<file path="src/rtl/udc_cfg_sequencer.sv">
// udc_cfg_sequencer
// Bus-master controller that programs and launches the 8-bit up/down cycle
// counter. It accepts one configuration request and writes PLR/ULR/LLR/CCR
// over the counter's active-low chip-select/read/write bus. When asked, it
// reads the registers back to verify them. It then checks the counter's
// range error, pulses start for one clock and waits for end-of-cycle.
//
// Ports:
//   clk, reset          rising-edge clock, synchronous active-high reset
//   cfg_valid/ready     request handshake (ready only while idle)
//   cfg_plr..cfg_ccr    requested register values; verify_en enables readback
//   busy, done, status  progress / completion pulse / result code
//                       (00 ok, 01 readback mismatch, 10 range error, 11 timeout)
//   bus_ncs/nrd/nwr     counter bus strobes, active-low
//   bus_a, bus_dout     register address and write data
//   bus_doe             write-data drive enable for the shared Din lines
//   bus_din             Din lines as seen by the sequencer
//   dev_err, dev_ec     counter range error and end-of-cycle
//   dev_start           counter start pulse
module udc_cfg_sequencer #(
  parameter logic [15:0] TIMEOUT = 16'd65535
) (
  input  logic       clk,
  input  logic       reset,
  input  logic       cfg_valid,
  output logic       cfg_ready,
  input  logic [7:0] cfg_plr,
  input  logic [7:0] cfg_ulr,
  input  logic [7:0] cfg_llr,
  input  logic [7:0] cfg_ccr,
  input  logic       verify_en,
  output logic       busy,
  output logic       done,
  output logic [1:0] status,
  output logic       bus_ncs,
  output logic       bus_nrd,
  output logic       bus_nwr,
  output logic [1:0] bus_a,
  output logic [7:0] bus_dout,
  output logic       bus_doe,
  input  logic [7:0] bus_din,
  input  logic       dev_err,
  input  logic       dev_ec,
  output logic       dev_start
);

  typedef enum logic [3:0] {
    S_IDLE, S_PRECHK, S_WR_SETUP, S_WR_STROBE, S_RD_SETUP,
    S_RD_SAMPLE, S_ERRCHK, S_START, S_WAIT_EC, S_DONE
  } state_t;

  localparam logic [1:0] ST_OK       = 2'b00;
  localparam logic [1:0] ST_MISMATCH = 2'b01;
  localparam logic [1:0] ST_RANGE    = 2'b10;
  localparam logic [1:0] ST_TIMEOUT  = 2'b11;

  state_t      state_q, state_d;
  logic [1:0]  index_q, index_d;
  logic        phase_q, phase_d;
  logic [15:0] tmo_cnt_q, tmo_cnt_d;
  logic [7:0]  plr_q, plr_d, ulr_q, ulr_d, llr_q, llr_d, ccr_q, ccr_d;
  logic        verify_q, verify_d;
  logic [1:0]  status_q, status_d;
  logic        cfg_ready_q, busy_q, done_q, dev_start_q;
  logic        bus_ncs_q, bus_nrd_q, bus_nwr_q, bus_doe_q;
  logic [1:0]  bus_a_q;
  logic [7:0]  bus_dout_q, bus_dout_d;
  logic [7:0]  wr_data, rd_expect;

  // Latched register value for the next write and the current readback.
  always_comb begin
    wr_data   = plr_q;
    rd_expect = plr_q;
    case (index_d)
      2'd0:    wr_data = plr_q;
      2'd1:    wr_data = ulr_q;
      2'd2:    wr_data = llr_q;
      default: wr_data = ccr_q;
    endcase
    case (index_q)
      2'd0:    rd_expect = plr_q;
      2'd1:    rd_expect = ulr_q;
      2'd2:    rd_expect = llr_q;
      default: rd_expect = ccr_q;
    endcase
  end

  // Next-state logic. Outputs are derived from the next state so that each
  // registered output lines up with the state it belongs to.
  always_comb begin
    state_d    = state_q;
    index_d    = index_q;
    phase_d    = phase_q;
    tmo_cnt_d  = tmo_cnt_q;
    plr_d      = plr_q;
    ulr_d      = ulr_q;
    llr_d      = llr_q;
    ccr_d      = ccr_q;
    verify_d   = verify_q;
    status_d   = status_q;
    case (state_q)
      S_IDLE: begin
        if (cfg_valid) begin
          plr_d    = cfg_plr;
          ulr_d    = cfg_ulr;
          llr_d    = cfg_llr;
          ccr_d    = cfg_ccr;
          verify_d = verify_en;
          state_d  = S_PRECHK;
        end
      end
      S_PRECHK: begin
        if ((plr_q < llr_q) || (plr_q > ulr_q)) begin
          status_d = ST_RANGE;
          state_d  = S_DONE;
        end else begin
          index_d = 2'd0;
          state_d = S_WR_SETUP;
        end
      end
      S_WR_SETUP: state_d = S_WR_STROBE;
      S_WR_STROBE: begin
        if (index_q != 2'd3) begin
          index_d = index_q + 2'd1;
          state_d = S_WR_SETUP;
        end else if (verify_q) begin
          index_d = 2'd0;
          state_d = S_RD_SETUP;
        end else begin
          phase_d = 1'b0;
          state_d = S_ERRCHK;
        end
      end
      S_RD_SETUP: state_d = S_RD_SAMPLE;
      S_RD_SAMPLE: begin
        if (bus_din != rd_expect) begin
          status_d = ST_MISMATCH;
          state_d  = S_DONE;
        end else if (index_q == 2'd3) begin
          phase_d = 1'b0;
          state_d = S_ERRCHK;
        end else begin
          index_d = index_q + 2'd1;
          state_d = S_RD_SETUP;
        end
      end
      // Two cycles so the counter's err output has settled after the last
      // access; only the second cycle's sample is trusted.
      S_ERRCHK: begin
        if (!phase_q) begin
          phase_d = 1'b1;
        end else if (dev_err) begin
          status_d = ST_RANGE;
          state_d  = S_DONE;
        end else begin
          state_d = S_START;
        end
      end
      S_START: begin
        tmo_cnt_d = 16'd0;
        state_d   = S_WAIT_EC;
      end
      // End-of-cycle wins over a timeout expiring in the same cycle.
      S_WAIT_EC: begin
        if (dev_ec) begin
          status_d = ST_OK;
          state_d  = S_DONE;
        end else if (tmo_cnt_q == TIMEOUT - 16'd1) begin
          status_d = ST_TIMEOUT;
          state_d  = S_DONE;
        end else begin
          tmo_cnt_d = tmo_cnt_q + 16'd1;
        end
      end
      S_DONE:  state_d = S_IDLE;
      default: state_d = S_IDLE;
    endcase

    bus_dout_d = bus_dout_q;
    if (state_d == S_WR_SETUP || state_d == S_WR_STROBE)
      bus_dout_d = wr_data;
  end

  // Single state register; synchronous reset forces every strobe inactive
  // on the same edge, even in the middle of a write or the end-of-cycle wait.
  always_ff @(posedge clk) begin
    if (reset) begin
      state_q     <= S_IDLE;
      index_q     <= 2'd0;
      phase_q     <= 1'b0;
      tmo_cnt_q   <= 16'd0;
      plr_q       <= 8'd0;
      ulr_q       <= 8'd0;
      llr_q       <= 8'd0;
      ccr_q       <= 8'd0;
      verify_q    <= 1'b0;
      status_q    <= ST_OK;
      cfg_ready_q <= 1'b1;
      busy_q      <= 1'b0;
      done_q      <= 1'b0;
      dev_start_q <= 1'b0;
      bus_ncs_q   <= 1'b1;
      bus_nrd_q   <= 1'b1;
      bus_nwr_q   <= 1'b1;
      bus_doe_q   <= 1'b0;
      bus_a_q     <= 2'd0;
      bus_dout_q  <= 8'd0;
    end else begin
      state_q     <= state_d;
      index_q     <= index_d;
      phase_q     <= phase_d;
      tmo_cnt_q   <= tmo_cnt_d;
      plr_q       <= plr_d;
      ulr_q       <= ulr_d;
      llr_q       <= llr_d;
      ccr_q       <= ccr_d;
      verify_q    <= verify_d;
      status_q    <= status_d;
      cfg_ready_q <= (state_d == S_IDLE);
      busy_q      <= (state_d != S_IDLE);
      done_q      <= (state_d == S_DONE);
      dev_start_q <= (state_d == S_START);
      // Chip select stays low from the first write through the end-of-cycle
      // wait because the counter only counts while selected.
      bus_ncs_q   <= (state_d == S_IDLE) || (state_d == S_PRECHK) || (state_d == S_DONE);
      bus_nrd_q   <= !((state_d == S_RD_SETUP) || (state_d == S_RD_SAMPLE));
      bus_nwr_q   <= (state_d != S_WR_STROBE);
      bus_doe_q   <= (state_d == S_WR_SETUP) || (state_d == S_WR_STROBE);
      bus_a_q     <= index_d;
      bus_dout_q  <= bus_dout_d;
    end
  end

  assign cfg_ready = cfg_ready_q;
  assign busy      = busy_q;
  assign done      = done_q;
  assign status    = status_q;
  assign dev_start = dev_start_q;
  assign bus_ncs   = bus_ncs_q;
  assign bus_nrd   = bus_nrd_q;
  assign bus_nwr   = bus_nwr_q;
  assign bus_doe   = bus_doe_q;
  assign bus_a     = bus_a_q;
  assign bus_dout  = bus_dout_q;

endmodule

</file>
<file path="config.mk">
export PLATFORM = ihp-sg13g2
export DESIGN_NAME = udc_cfg_sequencer
export DESIGN_NICKNAME = d
export VERILOG_FILES = /design/src/rtl/udc_cfg_sequencer.sv
export SDC_FILE = /design/constraint.sdc
export NUM_CORES = 1
export LEC_CHECK = 0
export ABC_AREA = 1
export BUFFER_PORTS_ARGS = -buffer_cell sg13g2_buf_1
export CAP_MARGIN = 5
export CORE_ASPECT_RATIO = 0.9
export CORE_UTILIZATION = 35
export DETAILED_ROUTE_END_ITERATION = 8
export GPL_TIMING_DRIVEN = 0
export PLACE_DENSITY_LB_ADDON = 0.2
export REMOVE_ABC_BUFFERS = 1
export SLEW_MARGIN = 20
export SYNTH_ARGS = -nofsm -noshare
export SYNTH_HDL_FRONTEND = slang
export SYNTH_SLANG_ARGS = --single-unit
</file>
<file path="constraint.sdc">
create_clock -name clk -period 2.1 [get_ports clk]
set_input_delay 0.42 -clock clk [delete_from_list [all_inputs] [get_ports clk]]
set_output_delay 0.42 -clock clk [all_outputs]
set_load 0.01 [all_outputs]
</file>
# Word level (Yosys, flattened, before mapping)
# Index checks and enable logic that the tools add are counted.
# word_totals
wordCells	110
ff_bits	74
# classes
muxes	34
addsub	2
magnitude_cmp	2
eq_ne	35
reduce_logical	18
# ops
operator	n
one-hot mux 8 bit (3 select lines)	2
one-hot mux 4 bit (9 select lines)	1
two-way mux 16 bit	2
one-hot mux 16 bit (2 select lines)	1
equality test 4 x 3 -> 1 bit, second input constant	7
two-way mux 4 bit	7
two-way mux 2 bit	13
inequality test 2 bit, second input constant	11
adder 16 x 1 -> 16 bit, second input constant	1
equality test 16 bit, second input constant	1
equality test 4 x 2 -> 1 bit, second input constant	4
equality test 4 x 1 -> 1 bit, second input constant	2
equality test 4 bit, second input constant	2
greater-than comparator 8 bit	1
zero test 4 bit	2
< comparator 8 bit	1
inequality test 8 bit	1
one-hot mux 2 bit (4 select lines)	1
nonzero test 4 bit	2
equality test 2 bit, second input constant	3
one-hot mux 2 bit (3 select lines)	1
AND reduction 6 bit	1
logical OR 1 bit	5
AND reduction 5 bit	1
other kinds (13)	18

# Logic depth before layout (Yosys ltp)
# Gate-level depths: netlist (run 1).
# depth
word_depth	8
ltp_mapped	20

# Worst setup path after synthesis (run 1)
# Ideal clock, no wire load.
# synth_path
kind	reg2reg
startpoint	reg, netlist name bus_a[0]
endpoint	reg bus_dout_q[7], in the netlist bus_dout[7]
n_path_buf	2
period_less_slack_ns	1.616
t_required_ns	1.982
path_stages_with_launch	18
arrival_time_ns	1.498
setup_time_ns	0.118
setup_slack_ns	0.484
cell_sequence	dfrbpq_1 -> buf_8 -> nor2_2 -> nand2_1 -> nand2_1 -> nor2_2 -> xor2_1 -> nand2_1 -> nor2_1 -> nand2_2 -> nand2_2 -> nand3_1 -> nor2_2 -> a21oi_2 -> buf_4 -> nor2_1 -> nor2b_1 -> nor2b_2
# synth_rtl
element	line_no	text
to (signal assigned)	230	bus_dout_q <= bus_dout_d;
to (decl)	67	logic [7:0] bus_dout_q, bus_dout_d;

==> results of run 1 <==
==> through the flow <==
step           utilization, %  cell area [um^2]
3_5_place_dp             39.7              9210
6_report                 43.9             10200
3_3_place_gp             38.7              8970
5_1_grt                  43.9             10200
4_1_cts                  43.5             10100
2_1_floorplan               -              8500
==> power groups by stage <==
stage	Combinational [mW]	Sequential [mW]	Clock, mW
floorplan	1.07	2.60	0
global placement	1.50	2.64	0
detailed placement	1.57	2.64	0
CTS	1.61	2.63	1.67
global route	1.84	2.66	1.72
finish	1.62	2.62	1.63
==> synthesized netlist by cell type (all sizes together) <==
master	number
inv	76
nor3	18
a22oi	2
tiehi	1
nor2b	21
o21ai	52
xnor2	11
buf	22
xor2	11
nand2b	2
and2	2
a21oi	59
nor2	80
and3	1
nand3	55
nor4	6
nand4	1
dfrbpq	74
nand2	119
==> routing by layer <==
layer / wire length [um] / vias up / GRT usage [%]
Metal5: 3 / - / 0
Metal4: 641 / 2 / 0.136
Metal3: 8020 / 87 / 11.6
Metal2: 8820 / 1791 / 16.3
Metal1: - / 2316 / -
==> final timing paths <==
kind                    to
max            bus_dout[4]
min          tmo_cnt_q[14]
max reg2reg    bus_dout[4]
min reg2reg  tmo_cnt_q[14]
==> layout make-up <==
type                    instances  area, um^2  share of cell area, %
clock buffers                  17         749                   7.37
multi-input cells             440        3940                   38.8
flip-flops and latches         74        3630                   35.7
clock inverters                 6        32.7                  0.321
inverters                      76         426                   4.19
repair buffers                103         851                   8.37
tie cells                      74         537                   5.28
==> worst max-delay path: cells and delay by family, from the launching register on <==
kind / cells / cell delay (ns)
and+or+nand+nor: 12 / 0.98
buffers and inverters: 5 / 0.42
DFF: 1 / 0.20
AOI/OAI and AO/OA: 2 / 0.19
xor gates and xnor gates: 1 / 0.09
==> cell usage in the layout, fill, tap and decap left out <==
master    count
dfrbpq_1     72
inv_1        79
nor3_1       18
nor2b_2       7
buf_1        93
nor2_2       20
xnor2_1      11
inv_4         2
xor2_1       11
dfrbpq_2      2
a21oi_1      55
nor2b_1      14
nand3_1      55
buf_16       16
nand2_1     108
buf_2         1
tiehi        74
buf_4         5
and2_1        2
nand4_1       1
nor2_1       60
a21oi_2       4
nor4_2        1
buf_8         5
nand2b_1      2
and3_1        1
o21ai_1      52
nor4_1        5
inv_2         1
nand2_2      11
a22oi_1       2
==> what timing repair did <==
item	CTS	global route
pin swaps	3	3
setup buffers	3	3
gates resized for setup	19	13
endpoints found under the setup margin	12	8
endpoints found under the hold margin	0	0
==> logic make-up (layout without fill, tap and decap cells) <==
kind of cell / Yosys count / in the layout / synth area share [%]
buf+inv: 98 / 202 / 8.56
simple gates: 305 / 305 / 30.8
xor+xnor: 22 / 22 / 3.87
compound gates: 113 / 113 / 12.7
flops: 74 / 74 / 44.0
other cells: 1 / 74 / 0.0880
==> flip-flops by register name, summed over array words and instances, names as in the netlist, 2 cells and up <==
name / cells
tmo_cnt_q: 16
bus_dout: 8
ccr_q: 8
llr_q: 8
plr_q: 8
ulr_q: 8
state_q: 4
bus_a: 2
status: 2
==> impl_metrics.json, run 1 <==
{
  "setup_viol": 0,
  "comb_power_share_pct": 27.6,
  "slew_headroom_pct": 85.6,
  "tns_ns": 0,
  "max_stage_delay_ns": 0.20,
  "root_buffer": "buf_8",
  "p_sw_share_pct": 28.6,
  "ctsHoldBuffers": 0,
  "whs_ns": 0.283,
  "synth_top_area_share_pct": 44.0,
  "period_share_pct": 94.7,
  "gp_congestion": 0.490,
  "synth_cell_types": 30,
  "finalHoldViolCount": 0,
  "cp_slowest_cell": "dfrbpq_2",
  "min_path_cells": 2,
  "coreArea_um2": 23200,
  "hp-class": "register to register",
  "switchingPower_mw": 1.68,
  "synth_top_cell_by_area": "dfrbpq_1",
  "numCtsBuffers": 17,
  "synth_area_leaders": "dfrbpq_1, nand2_1, a21oi_1",
  "diodes": 0,
  "fin_skew_ns": 0.0168,
  "drv_fanout": 1,
  "yosysSeqAreaShare_pct": 44.0,
  "drt_wl_total_um": 17500,
  "pwr_density_cell_nw_per_um2": 578,
  "grt_use_total_pct": 6.87,
  "io_buffers": 65,
  "worst_slack_ns": 0.111,
  "fillCellCount": 1474,
  "ant_nets": 0,
  "path_max_fanout": 8,
  "max-vdd-ir-drop_v": 0.0448,
  "pre_cts_ws_ns": -0.489,
  "row_count": 38,
  "cp-end-kind": "register",
  "p_total_mw": 5.87,
  "synthCells": 613,
  "dieArea_um2": 35500,
  "initial_core_util_pct": 35.6,
  "crit_chain": "buf_8 -> inv_1 -> nor2_2 -> nand2_1 -> nand2_1 -> nor2_2 -> xnor2_1 -> nor2_1 -> nand2_1 -> nor2_2 -> nand2_2 -> o21ai_1 -> buf_1 -> buf_1 -> a21oi_2 -> buf_8 -> nand3_1 -> nand3_1 -> nor2_1 -> nor2_1",
  "startpoint": "bus_a[0]",
  "dr.first_iter.drc_count": 145,
  "dp_hpwl_um": 14200,
  "startpoint_type": "register",
  "power.internal_mw": 4.19,
  "pwr-share-seq_pct": 44.6,
  "layout-drive-gt1-share_pct": 9.49,
  "synth.avg_cell_area_um2": 13.4,
  "cts_sinks": 74,
  "die_height_um": 181,
  "vias": 4196,
  "grt_max_degree": 17,
  "tightest_slew_ns": 0.361,
  "clk_pin_slew_worst_paths_ns": 0.03,
  "overflow": 0,
  "clock_latency_ns": 0.31,
  "grt_pass1_wl_um": 27800,
  "cts_tree": "done",
  "die_w_um": 197,
  "arrival_ns": 2.18,
  "cts_buffer_depth": 2,
  "reg2reg_slack_ns": 0.11,
  "synth_area_um2": 8240,
  "ys_ff_latch": 74,
  "yosys_warnings": 1,
  "routedWlPerCell_um": 22.1,
  "route.detailed.drc": 0,
  "worstHoldStart": "tmo_cnt_q[14]",
  "power_frac_clock_pct": 27.8,
  "fin_nets": 832,
  "fmax_mhz": 503,
  "timing.rr.start": "bus_a[0]",
  "violations": "max-fanout violations",
  "first_pass_iters": 4,
  "fin_cells": 790,
  "ioPinCount": 66,
  "area_growth_pct": 23.3,
  "taps": 0,
  "status": "finished, violations left",
  "maxSlewViolCount": 0,
  "cts_max_level": 4,
  "via_per_inst": 5.31,
  "critPathRequiredTime_ns": 2.29,
  "min_period_ns": 1.99,
  "reg2regPathDepth": 20,
  "maxCapViolCount": 0,
  "antenna_found_initial": 0,
  "dp_cells": 762,
  "power_leakage_nw": 854,
  "critical_path_class": "register to register",
  "grt_pass1_vias": 4360
}
Power figures use the tool's default switching activity.
==> run 2: changes to the inputs <==
--- a/config.mk
+++ b/config.mk
@@ -6,6 +6,7 @@
 export NUM_CORES = 1
 export LEC_CHECK = 0
 export ABC_AREA = 1
+export ABC_CLOCK_PERIOD_IN_PS = 1800
 export BUFFER_PORTS_ARGS = -buffer_cell sg13g2_buf_1
 export CAP_MARGIN = 5
 export CORE_ASPECT_RATIO = 0.9
==> constraint.sdc (replaced) <==
create_clock -name clk -period 1.8 [get_ports clk]
set_input_delay 0.36 -clock clk [delete_from_list [all_inputs] [get_ports clk]]
set_output_delay 0.36 -clock clk [all_outputs]
set_load 0.01 [all_outputs]
==> impl_metrics.json, run 2 (synthesis gave the netlist of run 1 again) <==
{
  "layout-drive-gt1-share_pct": 13.8,
  "setup_viol": 8,
  "drt_wl_total_um": 17800,
  "whs_ns": 0.252,
  "coreArea_um2": 23200,
  "arrival_ns": 2.11,
  "final_cell_mix": "buf_1, nand2_1, inv_1",
  "gp_congestion": 0.490,
  "overflow": 0,
  "pre_cts_ws_ns": -0.789,
  "fin_nets": 851,
  "numCtsBuffers": 17,
  "taps": 0,
  "grt_max_degree": 17,
  "finalHoldViolCount": 0,
  "hp-class": "input pin to register",
  "antenna_found_initial": 0,
  "grtUsagemetal3_pct": 11.6,
  "dp_hpwl_um": 14200,
  "use_metal2_pct": 16.4,
  "die_height_um": 181,
  "power_leakage_nw": 840,
  "grt_pass1_vias": 4442,
  "maxSlewViolCount": 0,
  "pwr_density_cell_nw_per_um2": 665,
  "rsz0062_at_grt": "yes",
  "fmax_mhz": 520,
  "violations": "max-fanout violations, negative setup slack",
  "regMostFlops": "tmo_cnt_q",
  "use_metal4_pct": 0.211,
  "max-vdd-ir-drop_v": 0.0134,
  "worst_slack_ns": -0.122,
  "drv_fanout": 1,
  "first_pass_iters": 4,
  "grt_busiest_layer": "Metal2",
  "largest_register_ff_count": 16,
  "min_period_ns": 1.92,
  "cts_tree": "done",
  "area_growth_pct": 27.4,
  "ctsHoldBuffers": 0,
  "ioPinCount": 66,
  "grt_use_total_pct": 6.94,
  "cts_buffer_depth": 2,
  "row_count": 38,
  "period_share_pct": 107,
  "reg2regPathDepth": 22,
  "diodes": 0,
  "grt_pass1_wl_um": 28100,
  "fin_skew_ns": 0.0174,
  "startpoint_type": "register",
  "die_w_um": 197,
  "route.detailed.drc": 0,
  "min_path_cells": 3,
  "slew_headroom_pct": 85.5,
  "dr.first_iter.drc_count": 185,
  "dieArea_um2": 35500,
  "critical_path_class": "register to register",
  "cts_sinks": 74,
  "vias": 4277,
  "critPathRequiredTime_ns": 1.98,
  "root_buffer": "buf_8",
  "initial_core_util_pct": 35.6,
  "path_max_fanout": 5,
  "final_core_util_pct": 45.3,
  "ant_nets": 0,
  "io_buffers": 65,
  "tightest_slew_ns": 0.363,
  "status": "finished, violations left",
  "clk_pin_slew_worst_paths_ns": 0.03,
  "final_common_cell": "buf_1",
  "cts_max_level": 4,
  "via_per_inst": 5.29,
  "routedWlPerCell_um": 22.0,
  "cp-end-kind": "register",
  "clock_latency_ns": 0.31,
  "maxCapViolCount": 0
}
-- run 2: final timing paths --
kind / startpoint / endpoint / slack, ns
setup / recovery: bus_a[0] / bus_dout[2] / -0.12
hold / removal: cfg_ulr[0] / ulr_q[0] / 0.25
setup reg to reg: bus_a[0] / bus_dout[2] / -0.12
hold reg to reg: tmo_cnt_q[14] / tmo_cnt_q[14] / 0.28
-- run 2: cell type report --
type	count	area, um^2
Sequential cell	74	3630
Fill cell	1459	12700
Clock inverter	6	32.7
Timing Repair Buffer	122	1080
Multi-Input combinational cell	440	4040
Inverter	76	430
Tie cell	74	537
Clock buffer	17	749
-- run 2: what timing repair did --
action	CTS	global route
pin swaps	14	25
setup buffers	13	12
endpoints found under the setup margin	24	13
gates resized for setup	44	22
-- run 2: per-stage QoR --
stage	cells	area (um^2)	total power [mW]	TNS, ns
floorplan	664	8500	4.29	-19.93
global placement	729	8970	4.76	-61.23
detailed placement	762	9210	4.91	-8.77
CTS	797	10300	6.95	-0.755
global route	809	10500	7.40	-1.69
finish	809	10500	6.98	-0.747
-- run 2: worst max-delay path: stages, from the launching register on --
cell      delay, ns
dfrbpq_2       0.20
buf_8          0.09
inv_2          0.03
nor2_2         0.04
buf_8          0.08
buf_2          0.07
nand2_2        0.03
nand2_2        0.04
nor2_2         0.07
xor2_1         0.12
nand2_1        0.08
nor2_2         0.06
nand2_2        0.08
nand2_2        0.06
nand3_1        0.12
nand2_1        0.07
nand2_2        0.08
buf_8          0.10
nand2_2        0.08
nor2_2         0.05
nor2_1         0.05
nor2b_2        0.14
nor2b_2        0.04
-- run 2: metal layers --
layer,share of wire (%),wire length (um),vias to the layer above
Metal1,-,-,2358
Metal4,3.5,623,0
Metal2,51,9030,1834
Metal5,0,0,-
Metal3,46,8150,85
-- run 2: where the power goes --
group / internal (mW) / switching [mW]
logic: 0.808 / 1.20
clock network: 1.34 / 0.563
registers: 2.82 / 0.241
total: 4.97 / 2.01
==> run 3: changes to the inputs <==
--- a/config.mk
+++ b/config.mk
@@ -5,8 +5,8 @@
 export SDC_FILE = /design/constraint.sdc
 export NUM_CORES = 1
 export LEC_CHECK = 0
-export ABC_AREA = 1
-export ABC_CLOCK_PERIOD_IN_PS = 1800
+export ABC_AREA = 0
+export ABC_CLOCK_PERIOD_IN_PS = 1600
 export BUFFER_PORTS_ARGS = -buffer_cell sg13g2_buf_1
 export CAP_MARGIN = 5
 export CORE_ASPECT_RATIO = 0.9
==> constraint.sdc (replaced) <==
create_clock -name clk -period 1.6 [get_ports clk]
set_input_delay 0.32 -clock clk [delete_from_list [all_inputs] [get_ports clk]]
set_output_delay 0.32 -clock clk [all_outputs]
set_load 0.01 [all_outputs]
==> impl_metrics.json, run 3 <==
{
  "grt_max_degree": 17,
  "largest_register_ff_count": 16,
  "first_pass_iters": 4,
  "cts_max_level": 4,
  "yosysSeqAreaShare_pct": 44.6,
  "status": "finished, violations left",
  "die_height_um": 180,
  "synth_comb_area_leader": "simple AND/OR/NAND/NOR gates",
  "fin_cells": 676,
  "max_stage_delay_ns": 0.28,
  "pwr-share-seq_pct": 40.7,
  "power.internal_mw": 5.59,
  "drt_wl_total_um": 16300,
  "fin_skew_ns": 0.0142,
  "synthSimpleGateAreaFrac_pct": 22.8,
  "min_to": "ulr_q[1]",
  "via_per_inst": 5.58,
  "layout-drive-gt1-share_pct": 7.84,
  "routedWlPerCell_um": 24.1,
  "area_growth_pct": 22.8,
  "violations": "max-fanout violations, negative setup slack",
  "fin_nets": 718,
  "slew_headroom_pct": 87.6,
  "grt_pass1_wl_um": 26100,
  "path_max_fanout": 8,
  "critical_path_class": "register to register",
  "gp_congestion": 0.492,
  "synth-main-ff-cell": "dfrbpq_1",
  "yosysMostFrequentCell": "nand2_1",
  "ioPinCount": 66,
  "cp_slowest_cell": "mux4_1",
  "setup_viol": 24,
  "hp-class": "input pin to register",
  "synth-xor-area-share_pct": 5.54,
  "worstHoldStart": "cfg_ulr[1]",
  "synth.avg_cell_area_um2": 16.4,
  "startpoint_type": "register",
  "min_period_ns": 2.10,
  "p_total_mw": 7.53,
  "final_common_cell": "buf_1",
  "rsz0062_at_grt": "yes",
  "finalHoldViolCount": 0,
  "dr.first_iter.drc_count": 159,
  "period_share_pct": 131,
  "clock_latency_ns": 0.30,
  "ys_ff_latch": 74,
  "drv_fanout": 1,
  "taps": 0,
  "synth_area_leaders": "dfrbpq_1, nand2_1, mux4_1",
  "initial_core_util_pct": 36.2,
  "worst_slack_ns": -0.497,
  "cts_sinks": 74,
  "cp-end-kind": "register",
  "final_cell_mix": "buf_1, nand2_1, tiehi",
  "reg2reg_to": "bus_dout[6]",
  "reg2regPathDepth": 13,
  "p_sw_share_pct": 25.7,
  "synth_top_area_share_pct": 44.6,
  "power_leakage_nw": 822,
  "final_core_util_pct": 44.5,
  "comb_power_share_pct": 30.9,
  "dp_hpwl_um": 12900,
  "cts_tree": "done",
  "synth_area_um2": 8130,
  "regMostFlops": "tmo_cnt_q",
  "clk_pin_slew_worst_paths_ns": 0.03,
  "dp_cells": 628,
  "fmax_mhz": 477,
  "synth_cell_types": 35,
  "synth_mux_area_share_pct": 7.50,
  "switchingPower_mw": 1.94,
  "design_area_um2": 9980,
  "dieArea_um2": 35100,
  "maxSlewViolCount": 0,
  "route.detailed.drc": 0,
  "timing.rr.start": "bus_a[0]",
  "synth_top_cell_by_area": "dfrbpq_1",
  "grt_use_total_pct": 6.62,
  "ant_nets": 0,
  "reg2reg_slack_ns": -0.50,
  "row_count": 37,
  "pre_cts_ws_ns": -1.47,
  "numCtsBuffers": 17,
  "min_path_cells": 3,
  "synth-compound-area-share_pct": 10.9,
  "cts_buffer_depth": 2,
  "maxCapViolCount": 0,
  "root_buffer": "buf_8",
  "tightest_slew_ns": 0.311,
  "synth_commonest_cells": "nand2_1, dfrbpq_1, a21oi_1",
  "die_w_um": 196,
  "critPathRequiredTime_ns": 1.79,
  "diodes": 0,
  "placed_area_um2": 8820,
  "pwr_density_cell_nw_per_um2": 754,
  "overflow": 0,
  "antenna_found_initial": 0,
  "power_frac_clock_pct": 28.4,
  "synthCells": 497,
  "vias": 3769,
  "ctsHoldBuffers": 0,
  "coreArea_um2": 22400,
  "grt_pass1_vias": 4029,
  "io_buffers": 65,
  "crit_chain": "buf_8 -> buf_16 -> mux4_1 -> xnor2_1 -> nand4_1 -> or3_1 -> nand2_2 -> nand3_1 -> a221oi_1 -> buf_2 -> buf_8 -> mux4_1 -> a21o_1",
  "arrival_ns": 2.28,
  "yosys_warnings": 1,
  "max-vdd-ir-drop_v": 0.0115
}
==> run 3: changes by cell type after synthesis, moves of 20 or more <==
cell / delta
nand2_1: -20
inv_1: -49
nor2_1: -24
o21ai_1: -34
nand3_1: -40
==> run 3: worst max path at each step <==
stage,start,depth (start not counted),end
detailed placement,bus_a[0],12,bus_dout[6]
global route,bus_a[0],13,bus_dout[5]
finish,bus_a[0],13,bus_dout[6]
floorplan,bus_a[0],9,bus_dout[0]
global placement,bus_a[0],9,bus_dout[6]
CTS,bus_a[0],12,bus_dout[7]
==> run 3: logic make-up after synthesis <==
| kind of cell | count (synthesis) |
|---|---|
| AO/OA/AOI/OAI | 89 |
| XOR/XNOR | 31 |
| buffers and inverters | 66 |
| flip-flops | 74 |
| multiplexers | 16 |
| other | 1 |
| AND/OR/NAND/NOR | 220 |
==> run 3: power groups by stage <==
stage               Combinational [mW]  Clock [mW]  Sequential [mW]
finish                            2.33        2.14             3.06
global route                      2.56        2.27             3.09
CTS                               2.21        2.20             3.06
detailed placement                2.06           0             3.08
global placement                  1.87           0             3.17
floorplan                         1.46           0             3.11
==> run 3: per-stage QoR <==
step	TNS, ns	hold WS (ns)
global placement	-38.52	0.297
detailed placement	-20.15	0.306
CTS	-7.12	0.161
finish	-5.21	0.190
floorplan	-11.82	0.281
global route	-8.79	0.168
==> run 3: worst max-delay path, delay by kind of cell, from the launching register on <==
kind	cells	cell delay, ns
xor gates and xnor gates	1	0.09
muxes	2	0.50
buffers and inverters	4	0.41
DFF	1	0.19
and+or+nand+nor	4	0.49
AOI/OAI and AO/OA	2	0.29
==> run 3: cell type report <==
type / count / area (um^2)
clock buffers: 17 / 749
inverters: 25 / 138
fillers: 1380 / 12400
tie cells: 74 / 537
multi-input cells: 356 / 3860
flip-flops and latches: 74 / 3630
repair buffers: 124 / 1030
clock inverters: 6 / 32.7
==> run 3: layer usage <==
layer / wire length, um / part of all wire [%] / up-vias / GRT usage, %
Metal5: 0 / 0 / - / 0
Metal4: 504 / 3.1 / 0 / 0.301
Metal3: 7470 / 46 / 63 / 10.7
Metal2: 8300 / 51 / 1683 / 16.3
Metal1: - / - / 2023 / -
==> run 3: timing repair <==
item                                    4_1_cts  5_1_grt
pin swaps                                    14       15
cloned                                        0        0
gates resized for setup                      23       16
endpoints found under the setup margin       32       41
setup buffers                                33       10
